## src/rtl/keypad_event_encoder.sv

```systemverilog
// Keypad event encoder: debounces a one-hot key vector, maps the key to a code, adds auto-repeat,
// and hands each event to a one-entry valid/ready register that flags dropped events as overrun.
module keypad_event_encoder #(
  parameter int                       N_KEYS          = 16,
  parameter int                       CODE_W          = 4,
  parameter logic [N_KEYS*CODE_W-1:0] KEY_MAP         = 64'h789F_456E_123D_0CBA,
  parameter int                       DEBOUNCE_CYCLES = 16,
  parameter int                       REPEAT_DELAY    = 0,
  parameter int                       REPEAT_PERIOD   = 4
) (
  input  logic              clk,
  input  logic              rst,
  input  logic [N_KEYS-1:0] onehot,
  input  logic              out_ready,
  output logic              out_valid,
  output logic [CODE_W-1:0] out_code,
  output logic              out_repeat,
  output logic              key_down,
  output logic [CODE_W-1:0] held_code,
  output logic              overrun
);

  localparam int MAX_A = (DEBOUNCE_CYCLES > REPEAT_DELAY) ? DEBOUNCE_CYCLES : REPEAT_DELAY;
  localparam int MAX_C = (MAX_A > REPEAT_PERIOD) ? MAX_A : REPEAT_PERIOD;
  localparam int CW    = $clog2(MAX_C + 1);

  localparam logic [CW-1:0] CNT_ONE  = CW'(1);
  localparam logic [CW-1:0] DEB_LAST = CW'(DEBOUNCE_CYCLES - 1);
  localparam logic [CW-1:0] RD_LAST  = CW'((REPEAT_DELAY > 0) ? REPEAT_DELAY - 1 : 0);
  localparam logic [CW-1:0] RP_LAST  = CW'(REPEAT_PERIOD - 1);

  typedef enum logic [1:0] {
    S_IDLE,
    S_DEB,
    S_HELD,
    S_REL
  } state_t;

  state_t              state_q, state_d;
  logic [N_KEYS-1:0]   s_key_q;
  logic [N_KEYS-1:0]   cand_q, cand_d;
  logic [CW-1:0]       dcnt_q, dcnt_d;
  logic [CW-1:0]       rcnt_q, rcnt_d;
  logic                rphase_q, rphase_d;
  logic [CODE_W-1:0]   held_q, held_d;
  logic                vld_q, vld_d;
  logic [CODE_W-1:0]   code_q, code_d;
  logic                rep_q, rep_d;
  logic                ovr_q, ovr_d;

  logic                single_hot;
  logic                match;
  logic [CODE_W-1:0]   cand_code;
  logic [CW-1:0]       rep_last;
  logic                ev;
  logic                ev_rep;

  // Zero or multi-hot (ghosting) both read as "no key".
  assign single_hot = (s_key_q != '0) && ((s_key_q & (s_key_q - N_KEYS'(1))) == '0);
  assign match      = (s_key_q == cand_q);
  assign rep_last   = rphase_q ? RP_LAST : RD_LAST;

  always_comb begin
    cand_code = '0;
    for (int i = 0; i < N_KEYS; i++) begin
      if (cand_q[i]) cand_code = KEY_MAP[i*CODE_W +: CODE_W];
    end
  end

  always_comb begin
    state_d  = state_q;
    cand_d   = cand_q;
    dcnt_d   = dcnt_q;
    rcnt_d   = rcnt_q;
    rphase_d = rphase_q;
    held_d   = held_q;
    ev       = 1'b0;
    ev_rep   = 1'b0;
    case (state_q)
      S_IDLE: begin
        if (single_hot) begin
          cand_d  = s_key_q;
          dcnt_d  = CNT_ONE;
          state_d = S_DEB;
        end
      end
      S_DEB: begin
        if (!match) begin
          state_d = S_IDLE;
        end else if (dcnt_q == DEB_LAST) begin
          ev       = 1'b1;
          held_d   = cand_code;
          rcnt_d   = '0;
          rphase_d = 1'b0;
          state_d  = S_HELD;
        end else begin
          dcnt_d = dcnt_q + CNT_ONE;
        end
      end
      S_HELD: begin
        if (!match) begin
          dcnt_d  = CNT_ONE;
          state_d = S_REL;
        end else if (REPEAT_DELAY != 0) begin
          if (rcnt_q == rep_last) begin
            ev       = 1'b1;
            ev_rep   = 1'b1;
            rcnt_d   = '0;
            rphase_d = 1'b1;
          end else begin
            rcnt_d = rcnt_q + CNT_ONE;
          end
        end
      end
      S_REL: begin
        // A short dropout of the same key resumes HELD with repeat timing intact.
        if (match) begin
          state_d = S_HELD;
        end else if (dcnt_q == DEB_LAST) begin
          state_d = S_IDLE;
        end else begin
          dcnt_d = dcnt_q + CNT_ONE;
        end
      end
      default: state_d = S_IDLE;
    endcase
  end

  always_comb begin
    vld_d  = vld_q;
    code_d = code_q;
    rep_d  = rep_q;
    ovr_d  = 1'b0;
    if (ev) begin
      if (!vld_q || out_ready) begin
        vld_d  = 1'b1;
        code_d = cand_code;
        rep_d  = ev_rep;
      end else begin
        ovr_d = 1'b1;
      end
    end else if (vld_q && out_ready) begin
      vld_d = 1'b0;
    end
  end

  always_ff @(posedge clk) begin
    if (rst) begin
      state_q  <= S_IDLE;
      s_key_q  <= '0;
      cand_q   <= '0;
      dcnt_q   <= '0;
      rcnt_q   <= '0;
      rphase_q <= 1'b0;
      held_q   <= '0;
      vld_q    <= 1'b0;
      code_q   <= '0;
      rep_q    <= 1'b0;
      ovr_q    <= 1'b0;
    end else begin
      state_q  <= state_d;
      s_key_q  <= onehot;
      cand_q   <= cand_d;
      dcnt_q   <= dcnt_d;
      rcnt_q   <= rcnt_d;
      rphase_q <= rphase_d;
      held_q   <= held_d;
      vld_q    <= vld_d;
      code_q   <= code_d;
      rep_q    <= rep_d;
      ovr_q    <= ovr_d;
    end
  end

  assign out_valid  = vld_q;
  assign out_code   = code_q;
  assign out_repeat = rep_q;
  assign key_down   = (state_q == S_HELD) || (state_q == S_REL);
  assign held_code  = held_q;
  assign overrun    = ovr_q;

endmodule

```

## config.mk

```make
export PLATFORM = ihp-sg13g2
export DESIGN_NAME = keypad_event_encoder
export DESIGN_NICKNAME = d
export VERILOG_FILES = /design/src/rtl/keypad_event_encoder.sv
export SDC_FILE = /design/constraint.sdc
export NUM_CORES = 1
export LEC_CHECK = 0
export BUFFER_PORTS_ARGS = -buffer_cell sg13g2_buf_2
export CORE_ASPECT_RATIO = 0.9
export CORE_UTILIZATION = 50
export DETAILED_ROUTE_END_ITERATION = 10
export PLACE_DENSITY = 0.71
export SLEW_MARGIN = 25
export SYNTH_ARGS = -nofsm -noshare
export SYNTH_HDL_FRONTEND = slang
export SYNTH_SLANG_ARGS = --single-unit
```

## constraint.sdc

```tcl
create_clock -name clk -period 1.6 [get_ports clk]
set_input_delay 0 -clock clk [delete_from_list [all_inputs] [get_ports clk]]
set_output_delay 0 -clock clk [all_outputs]
set_load 0.02 [all_outputs]
```

==> metrics.md, run 1 <==
| Metric | Value |
|---|---|
| Layout fillers | 475 |
| Clock transition at the registers of the reported paths | 50 ps |
| Floorplan die area | 0.0178 mm² |
| Pins over their fanout limit | 0 |
| ANT nets after route | 0 |
| Skew-Pair Late Insertion Delay | 230 ps |
| Well-Tap Cells | 0 |
| All-Layer GR Usage | 0.0699 |
| TritonRoute pass-1 iters | 4 |
| Combined flip-flop and latch cell area | 0.00241 mm² |
| Clock buffer depth | 2 |
| Seq cells post-synth | 49 |
| Post-Route Hold Slack | 289 ps |
| Buffer type at the clock tree root | buf_4 |
| Period utilization | 0.948 |
| H-tree lvl count | 3 |
| Average via count per standard cell | 5.50 |
| Total via count in the routed design | 2359 |
| Clock Skew | 5.65 ps |
| Status | finished clean |
| Starting density of the core | 0.518 |
| Critical path arrival | 1620 ps |
| Share of final-layout standard cells stronger than drive strength 1 | 0.131 |
| Chip Height | 128 µm |
| Detailed placement HPWL | 6580 µm |
| Critical Path End Type | flop |
| Max-cap check violation count | 0 |
| First-pass GRT wire length | 14000 µm |
| Combined area of all synthesized cells | 0.00485 mm² |
| Top flip-flop cell by instance count after synthesis | dfrbpq_1 |
| Number of clock buffers inserted by TritonCTS | 9 |
| Number of max-slew violations in the final report | 0 |
| Startpoint Class | flop |
| Area of the core | 0.00936 mm² |
| Power Density | 402 mW/mm² |
| Vias in the first global route | 2364 |
| Total clock sinks | 49 |
| Average size of a mapped cell | 16.4 µm² |
| Count of different cell masters after synthesis | 31 |
| Crit Path Category | reg -> reg |
| Worst EP required | 1700 ps |
| Worst relative slew slack | 0.908 |
| Worst vdd ir | 5.42 mV |
| First DRT Iteration DRCs | 119 |
| Final count of negative-setup-slack endpoints | 0 |
| Per-cell routed wire length | 20.1 µm |
| Num rows | 24 |
| Horizontal die dimension | 139 µm |
| PortBufs | 29 |
| Total wirelength of the detailed-routed design | 8610 µm |
| Final weighted congestion in routability-driven placement | 0.485 |
| Final critical delay including setup and external delays | 1520 ps |
| Setup tns final | 0 ps |
| Drt drc | 0 |
| CTS tree | built |
| Gr ovfl total | 0 |
| CP max FO | 6 |
| Synth-to-Final Area Change | 24.9% |
| Transition time at the pin with the least slew margin | 232 ps |
| Summed area of non-filler cells in the final layout | 0.00605 mm² |
| Post-synthesis sequential area ratio | 0.495 |
| Number of antenna violations at the first check in global routing | 0 |
| Standard cell area after detailed placement | 0.00553 mm² |
| Min-Delay Path Class | in -> reg |
| Largest net degree at the start of global routing | 9 |
| Area of the multi-input gates | 0.00221 mm² |
| Leakage | 0.238 µW |
| Number of diodes added for antenna fixing | 0 |
| Endpoints failing hold | 0 |
| Number of I/O pins | 31 |
| Setup repair after global routing missed its margin | true |
| Final layout net count | 443 |
| Yosys warns | 1 |
| Maximum clock frequency | 659 MHz |
| Post-synthesis cell count | 296 |
what timing repair did:
| item | 4_1_cts | 5_1_grt |
|---|---|---|
| hold buffers | 18 | 0 |
| endpoints found under the setup margin | 0 | 30 |
| setup buffers | 0 | 3 |
| hold endpoints to repair | 18 | 0 |
| gates resized for setup | 0 | 14 |
cell usage in the layout (no fill, tap or decap), types with 3 or more instances in the layout:
master and instances:
inv_1 14, buf_1 29, nand4_1 8, nand2b_1 11
dfrbpq_1 44, dfrbpq_2 5, o21ai_1 26, nand3_1 19
nor4_1 7, or4_1 5, nor3_1 12, tiehi 49
a221oi_1 3, nand2_1 6, nor2b_1 33, a21o_1 3
a21oi_1 33, nor2_1 21, a22oi_1 3, and2_1 4
buf_4 9, xnor2_1 17, dlygate4sd3_1 18, buf_2 37
cell usage after synthesis (4+ instances only):
cell type | n | area share
xnor2_1 | 17 | 0.051
nand2b_1 | 11 | 0.021
nor2b_1 | 33 | 0.062
nand4_1 | 8 | 0.018
nor2_1 | 21 | 0.031
o21ai_1 | 26 | 0.049
nor3_1 | 12 | 0.022
and2_1 | 4 | 0.0075
a21oi_1 | 33 | 0.062
nand3_1 | 19 | 0.036
dfrbpq_1 | 49 | 0.50
buf_1 | 8 | 0.012
nand2_1 | 6 | 0.0090
nor4_1 | 7 | 0.016
inv_1 | 7 | 0.0079
or4_1 | 5 | 0.015
worst paths after layout:
check | from | to | slack, ps | cells after the start
min | onehot[13] | s_key_q[13]$_SDFF_PP0_ | 290 | 3
max | cand_q[3]$_SDFFE_PP0P_ | dcnt_q[2]$_SDFFE_PP0P_ | 80 | 7
min reg2reg | out_code[3]$_SDFFE_PP0P_ | out_code[3]$_SDFFE_PP0P_ | 300 | 2
max reg2reg | cand_q[3]$_SDFFE_PP0P_ | dcnt_q[2]$_SDFFE_PP0P_ | 80 | 7
routing by layer:
| metal | GRT usage | routed length [µm] | vias to the layer above |
|---|---|---|---|
| Metal5 | 0 | 0 | - |
| Metal4 | 0 | 167 | 0 |
| Metal3 | 0.104 | 3690 | 32 |
| Metal2 | 0.188 | 4760 | 1036 |
| Metal1 | - | - | 1291 |
where the power goes:
group / internal (µW) / switching, µW
sequential: 1690 / 24.1
combinational: 116 / 122
clock: 220 / 263
total: 2020 / 408
through the flow:
| step | utilization | setup WS, ps | total power [µW] | cells |
|---|---|---|---|---|
| 6_report | 0.647 | 82.8 | 2430 | 429 |
| 5_1_grt | 0.647 | -11.3 | 2520 | 429 |
| 4_1_cts | 0.641 | 49.4 | 2430 | 426 |
| 3_5_place_dp | 0.591 | 65.5 | 1930 | 392 |
| 3_3_place_gp | 0.591 | 104 | 1920 | 392 |
| 2_1_floorplan | - | 270 | 1880 | 344 |
critical path: stages, from the launching register on:
cell and delay [ps]:
dfrbpq_1 270, xnor2_1 130, nand4_1 170, nor4_2 220, buf_1 130, mux2_1 180
a21o_1 180, o21ai_1 110
cell families after synthesis:
kind of cell	synth area share
xor gates and xnor gates	0.0509
AOI/OAI and AO/OA	0.137
other	0.00299
muxes	0.00749
DFF	0.495
and+or+nand+nor	0.260
buffers and inverters	0.0460
final cells by class:
cell class | instances | area share
tie cells | 50 | 0.0599
inverters | 7 | 0.00629
repair buffers | 85 | 0.143
multi-input cells | 222 | 0.365
clock inverters | 7 | 0.00629
flip-flops and latches | 49 | 0.398
clock buffers | 9 | 0.0216
flip-flops by register name, indices dropped and copies added (netlist names):
name	count
out_code	4
held_code	4
state_q	2
cand_q	16
overrun	1
s_key_q	16
out_valid	1
dcnt_q	5
No activity file was read; power rests on OpenSTA's default activity.
==> inputs of run 2 (changes only) <==
- REMOVE_ABC_BUFFERS: not set -> 1
==> run 2 against run 1 <==
Compared with the run above: sequential cell count is the same; wire length is 0.10% higher; register-to-register slack better by 20 ps; clock power is 2% higher; maximum frequency grew 1.1%; count of clock-buffer cells in the layout unchanged; combinational power about the same; global-route usage about the same; critical path depth up 1; non-clock buffer count is 3 higher; cell count up 0.70%.
==> metrics.md, run 2 (same netlist as run 1, synthesis figures left out) <==
| Metric | Value |
|---|---|
| Status | finished clean |
| Chip Height | 128 µm |
| Largest net degree at the start of global routing | 9 |
| Number of antenna violations at the first check in global routing | 0 |
| Clock buffer depth | 2 |
| Total via count in the routed design | 2366 |
| Layout fillers | 462 |
| Area of the core | 0.00936 mm² |
| Average via count per standard cell | 5.48 |
| Transition time at the pin with the least slew margin | 200 ps |
| Most common library cell in the layout ignoring fill and taps | tiehi |
| Worst vdd ir | 4.06 mV |
| Buffer type at the clock tree root | buf_4 |
| Floorplan die area | 0.0178 mm² |
| Endpoints failing hold | 0 |
| Setup slack on the worst flop-to-flop path | 100 ps |
| Largest registers | cand_q x16, s_key_q x16, dcnt_q x5 |
| Critical path arrival | 1610 ps |
| Wl on Metal2 | 4590 µm |
| Share of final-layout standard cells stronger than drive strength 1 | 0.127 |
| Top library cells by usage in the layout, fill and taps aside | 49 x tiehi, 43 x dfrbpq_1, 35 x buf_2, 35 x buf_1, 33 x a21oi_1 |
| Maximum clock frequency | 666 MHz |
| Critical path buffers and inverters | 2 |
| Final critical delay including setup and external delays | 1500 ps |
| Worst relative slew slack | 0.920 |
| CP most frequent cell | nand4_1 |
| Clock Skew | 7.59 ps |
| First DRT Iteration DRCs | 177 |
| Wire length on Metal3 | 3800 µm |
| Final layout net count | 446 |
| Worst Setup Slack, final | 98.7 ps |
| Min-Delay Path Depth | 3 |
| Critical Path End Type | flop |
| CP max FO | 8 |
| H-tree lvl count | 3 |
| Well-Tap Cells | 0 |
| Horizontal die dimension | 139 µm |
| Total wirelength of the detailed-routed design | 8620 µm |
| PortBufs | 29 |
| Summed area of non-filler cells in the final layout | 0.00606 mm² |
| Period utilization | 0.938 |
| Number of I/O pins | 31 |
| Final weighted congestion in routability-driven placement | 0.474 |
| Launch instance of the worst min-delay path | rst |
| Cell Chain, Critical Path | or4_1 > nor4_2 > nand4_1 > nand4_1 > buf_4 > buf_2 > nand3_1 > a21oi_1 |
| Per-cell routed wire length | 20.0 µm |
| Pins over their fanout limit | 0 |
| Count of cells along the worst register-to-register path | 8 |
| Standard cell area after detailed placement | 0.00557 mm² |
| Number of diodes added for antenna fixing | 0 |
| Area of the multi-input gates | 0.00221 mm² |
| Launching point of the worst reg2reg path | s_key_q[1]$_SDFF_PP0_ |
| ANT nets after route | 0 |
| Crit Path Category | reg -> reg |
| Number of clock buffers inserted by TritonCTS | 9 |
| Clock transition at the registers of the reported paths | 50 ps |
| Synth-to-Final Area Change | 25.0% |
| Skew-Pair Late Insertion Delay | 230 ps |
| CP max-delay cell | or4_1 |
| TritonRoute pass-1 iters | 4 |
| First-pass GRT wire length | 14100 µm |
| Starting density of the core | 0.518 |
| Largest stage delay, worst path | 250 ps |
| CTS tree | built |
| Number of max-slew violations in the final report | 0 |
| All-Layer GR Usage | 0.0696 |
| Vias in the first global route | 2426 |
| Crit-path leading delay family | simple AND/OR/NAND/NOR gates |
| Combined flip-flop and latch cell area | 0.00241 mm² |
| Post-place setup slack | 66.8 ps |
| Final count of negative-setup-slack endpoints | 0 |
| Total clock sinks | 49 |
| Num rows | 24 |
| Detailed placement HPWL | 6630 µm |
| Leakage | 0.239 µW |
| Routed Metal4 length | 218 µm |
| Worst EP required | 1710 ps |
| Power Density | 402 mW/mm² |
| Hold Crit Endpoint | s_key_q[1]$_SDFF_PP0_ |
| Reg2Reg Capture Point | cand_q[2]$_SDFFE_PP0P_ |
| Startpoint Class | flop |
| Min-Delay Path Class | in -> reg |
| Drt drc | 0 |
| Gr ovfl total | 0 |
| Max-cap check violation count | 0 |
==> run 2: cell types whose count changed in the layout (fill, tap and decap cells not counted), sizes merged <==
| cell | before | now |
|---|---|---|
| buf | 76 | 80 |
| dlygate4sd3 | 18 | 17 |
==> run 2: area by class of cell <==
type	count	area share
clock inverter	7	0.00629
clock buffer	9	0.0216
multi-input combinational	222	0.365
timing repair buffer	88	0.143
inverter	7	0.00629
sequential	49	0.398
tie	50	0.0599
==> run 2: per-stage QoR <==
step / hold WS [ps] / TNS, ps / utilization / total power [µW] / cells
floorplan: 52.7 / -427 / - / 1850 / 328
global placement: 153 / 0 / 0.595 / 1920 / 396
detailed placement: 154 / 0 / 0.595 / 1930 / 396
CTS: 59.7 / 0 / 0.643 / 2440 / 429
global route: 59.1 / -6.27 / 0.647 / 2530 / 432
finish: 68.8 / 0 / 0.647 / 2440 / 432
==> run 2: tightest hold or removal path, stage by stage <==
cell	delay [ps]
buf_2	90
buf_1	130
nor2b_1	40
==> run 2: layer usage <==
layer | track usage | part of all wire
Metal4 | 0 | 0.025
Metal3 | 0.110 | 0.44
Metal2 | 0.178 | 0.53
Metal5 | 0 | 0.00081
==> run 2: power breakdown <==
part | internal (µW) | switching, µW
combinational | 114 | 121
sequential | 1690 | 23.9
clock | 221 | 271
total | 2020 | 417
==> run 2: worst max-delay path by stage <==
| stage | endpoint | depth (start not counted) | start |
|---|---|---|---|
| 5_1_grt | cand_q[8]$_SDFFE_PP0P_ | 8 | s_key_q[1]$_SDFF_PP0_ |
| 4_1_cts | dcnt_q[1]$_SDFFE_PP0P_ | 7 | s_key_q[8]$_SDFF_PP0_ |
| 3_5_place_dp | dcnt_q[1]$_SDFFE_PP0P_ | 7 | s_key_q[8]$_SDFF_PP0_ |
| 6_report | cand_q[2]$_SDFFE_PP0P_ | 8 | s_key_q[1]$_SDFF_PP0_ |
| 2_1_floorplan | dcnt_q[1]$_SDFFE_PP0P_ | 6 | s_key_q[2]$_SDFF_PP0_ |
| 3_3_place_gp | dcnt_q[3]$_SDFFE_PP0P_ | 7 | s_key_q[8]$_SDFF_PP0_ |
==> run 2: what timing repair did <==
item,in CTS,in global routing
hold endpoints to repair,17,0
setup buffers,0,3
gates resized for setup,0,10
hold buffers,17,0
endpoints found under the setup margin,0,21
==> inputs of run 3 (changes only) <==
- CORE_MARGIN: not set -> 24
==> run 3 against run 2 <==
Compared with the run above: die area grew 20%; sequential power is essentially flat; sequential share of layout area shrank 0.13 points; cell count is the same; count of clock-buffer cells in the layout is the same; register-to-register slack is essentially flat; sequential cell count is the same; highest routed layer is now Metal4; combinational power is essentially flat; wire length grew 1.5%; first-iteration DRC count shrank 15%.
==> metrics.md, run 3 (same netlist as run 1, synthesis figures left out) <==
| Metric | Value |
|---|---|
| Per-cell routed wire length | 20.3 µm |
| Worst relative slew slack | 0.923 |
| Min-Delay Path Class | in -> reg |
| Final weighted congestion in routability-driven placement | 0.481 |
| Clock Skew | 5.84 ps |
| Num rows | 24 |
| Routed Metal4 length | 203 µm |
| Max-cap check violation count | 0 |
| TritonRoute pass-1 iters | 4 |
| Worst vdd ir | 4.87 mV |
| Startpoint Class | flop |
| Period utilization | 0.947 |
| Power Density | 402 mW/mm² |
| Number of I/O pins | 31 |
| CTS tree | built |
| Crit Path Category | reg -> reg |
| Crit-path leading delay family | simple AND/OR/NAND/NOR gates |
| Internal power contribution | 2020 µW |
| Synth-to-Final Area Change | 25.2% |
| Top library cells by usage in the layout, fill and taps aside | 49 x tiehi, 45 x dfrbpq_1, 35 x buf_2, 35 x buf_1, 32 x nor2b_1 |
| Total via count in the routed design | 2372 |
| All-Layer GR Usage | 0.0557 |
| Cell Chain, Critical Path | or4_1 > nor4_2 > a21o_2 > and4_2 > buf_1 > o21ai_1 > a21oi_2 |
| Sequential Power Share | 0.701 |
| Transition time at the pin with the least slew margin | 193 ps |
| Floorplan die area | 0.0215 mm² |
| Critical path arrival | 1610 ps |
| Maximum clock frequency | 660 MHz |
| Proportion of total power due to net switching | 0.172 |
| Worst EP required | 1700 ps |
| Number of diodes added for antenna fixing | 0 |
| Setup repair after global routing missed its margin | true |
| CP max-delay cell | dfrbpq_2 |
| CP max FO | 7 |
| H-tree lvl count | 3 |
| Buffer type at the clock tree root | buf_4 |
| Starting density of the core | 0.515 |
| Clock power share | 0.201 |
| Largest stage delay, worst path | 230 ps |
| Layout fillers | 509 |
| End point of the critical path | cand_q[2]$_SDFFE_PP0P_ |
| Pins over their fanout limit | 0 |
| Critical path buffers and inverters | 1 |
| Wire length on Metal3 | 3800 µm |
| Critical Path End Type | flop |
| Vias in the first global route | 2372 |
| Horizontal die dimension | 152 µm |
| Reg2Reg Capture Point | cand_q[2]$_SDFFE_PP0P_ |
| Combinational group share of total power | 0.097 |
| ANT nets after route | 0 |
| First DRT Iteration DRCs | 150 |
| Leakage | 0.235 µW |
| Average via count per standard cell | 5.49 |
| Area of the multi-input gates | 0.00223 mm² |
| Overall power | 2440 µW |
| Clock buffer depth | 2 |
| Drt drc | 0 |
| Switching power | 419 µW |
| Final critical delay including setup and external delays | 1510 ps |
| Detailed placement HPWL | 6610 µm |
| Setup tns final | 0 ps |
| Skew-Pair Late Insertion Delay | 230 ps |
| Status | finished clean |
| Largest registers | cand_q x16, s_key_q x16, dcnt_q x5 |
| Clock transition at the registers of the reported paths | 50 ps |
| Launching point of the worst reg2reg path | s_key_q[9]$_SDFF_PP0_ |
| Combined flip-flop and latch cell area | 0.00241 mm² |
| Share of final-layout standard cells stronger than drive strength 1 | 0.127 |
| First-pass GRT wire length | 14000 µm |
| Highest routed layer | Metal4 |
| PortBufs | 29 |
| Largest net degree at the start of global routing | 9 |
| Wl on Metal2 | 4750 µm |
| Total wirelength of the detailed-routed design | 8750 µm |
| Most common library cell in the layout ignoring fill and taps | tiehi |
| Well-Tap Cells | 0 |
| Area of the core | 0.00941 mm² |
| Number of max-slew violations in the final report | 0 |
| Gr ovfl total | 0 |
| Number of antenna violations at the first check in global routing | 0 |
| Start point of the critical path | s_key_q[9]$_SDFF_PP0_ |
| Total clock sinks | 49 |
| Final layout net count | 446 |
| Number of clock buffers inserted by TritonCTS | 9 |
| Endpoints failing hold | 0 |
| Final count of negative-setup-slack endpoints | 0 |
| Setup slack on the worst flop-to-flop path | 90 ps |
| Chip Height | 141 µm |
| Critical Path Stages | 7 |
| Count of cells along the worst register-to-register path | 7 |
-- run 3: changes by cell type in the layout (fill, tap and decap cells not counted), sizes merged --
cell and change:
dlygate4sd3 +1, buf -1
-- run 3: area by class of cell --
cell class                 count  share of cell area
sequential                    49               0.397
multi-input combinational    222               0.367
timing repair buffer          88               0.143
tie                           50              0.0598
clock buffer                   9              0.0215
clock inverter                 7             0.00628
inverter                       7             0.00628
-- run 3: per-stage QoR --
stage                     area (µm²)  std cells  utilization  hold WS, ps  worst slack (ps)
after floorplan                 5010        328            -         52.7             -99.5
after global placement          5530        391        0.588          153              99.2
after detailed placement        5530        391        0.588          154              54.9
after CTS                       5990        425        0.637          280              44.7
after global routing            6070        432        0.645          273             -34.3
final                           6070        432        0.645          289              85.5
-- run 3: power by group through the flow --
| stage | Combinational (µW) | Clock (µW) | Sequential [µW] |
|---|---|---|---|
| final | 237 | 491 | 1710 |
| after global routing | 263 | 558 | 1710 |
| after CTS | 222 | 511 | 1710 |
| after floorplan | 124 | 0 | 1720 |
| after global placement | 191 | 0 | 1730 |
| after detailed placement | 195 | 0 | 1730 |
-- run 3: what timing repair did --
action | 4_1_cts | 5_1_grt
hold endpoints to repair | 21 | 0
setup buffers | 0 | 7
endpoints found under the setup margin | 0 | 21
resized for setup | 0 | 11
hold buffers | 18 | 0
-- run 3: routing by layer --
layer   vias up  track usage
Metal2     1040        0.144
Metal1     1291            -
Metal5        -            0
Metal3       41       0.0866
Metal4        0            0
-- run 3: how the worst min path moves through the flow --
stage / slack, ps / from / end / cells past startpoint
2_1_floorplan: 50 / rst / cand_q[0]$_SDFFE_PP0P_ / 1
6_report: 290 / rst / state_q[1]$_SDFFE_PP0P_ / 3
5_1_grt: 270 / onehot[2] / s_key_q[2]$_SDFF_PP0_ / 3
4_1_cts: 280 / onehot[15] / s_key_q[15]$_SDFF_PP0_ / 3
3_5_place_dp: 150 / onehot[9] / s_key_q[9]$_SDFF_PP0_ / 2
3_3_place_gp: 150 / onehot[11] / s_key_q[11]$_SDFF_PP0_ / 2
-- run 3: worst register-to-register path: stages (launching register included) --
cell and delay, ps:
dfrbpq_2 230, or4_1 230, nor4_2 200, a21o_2 170, and4_2 210, buf_1 160, o21ai_1 120, a21oi_2 80
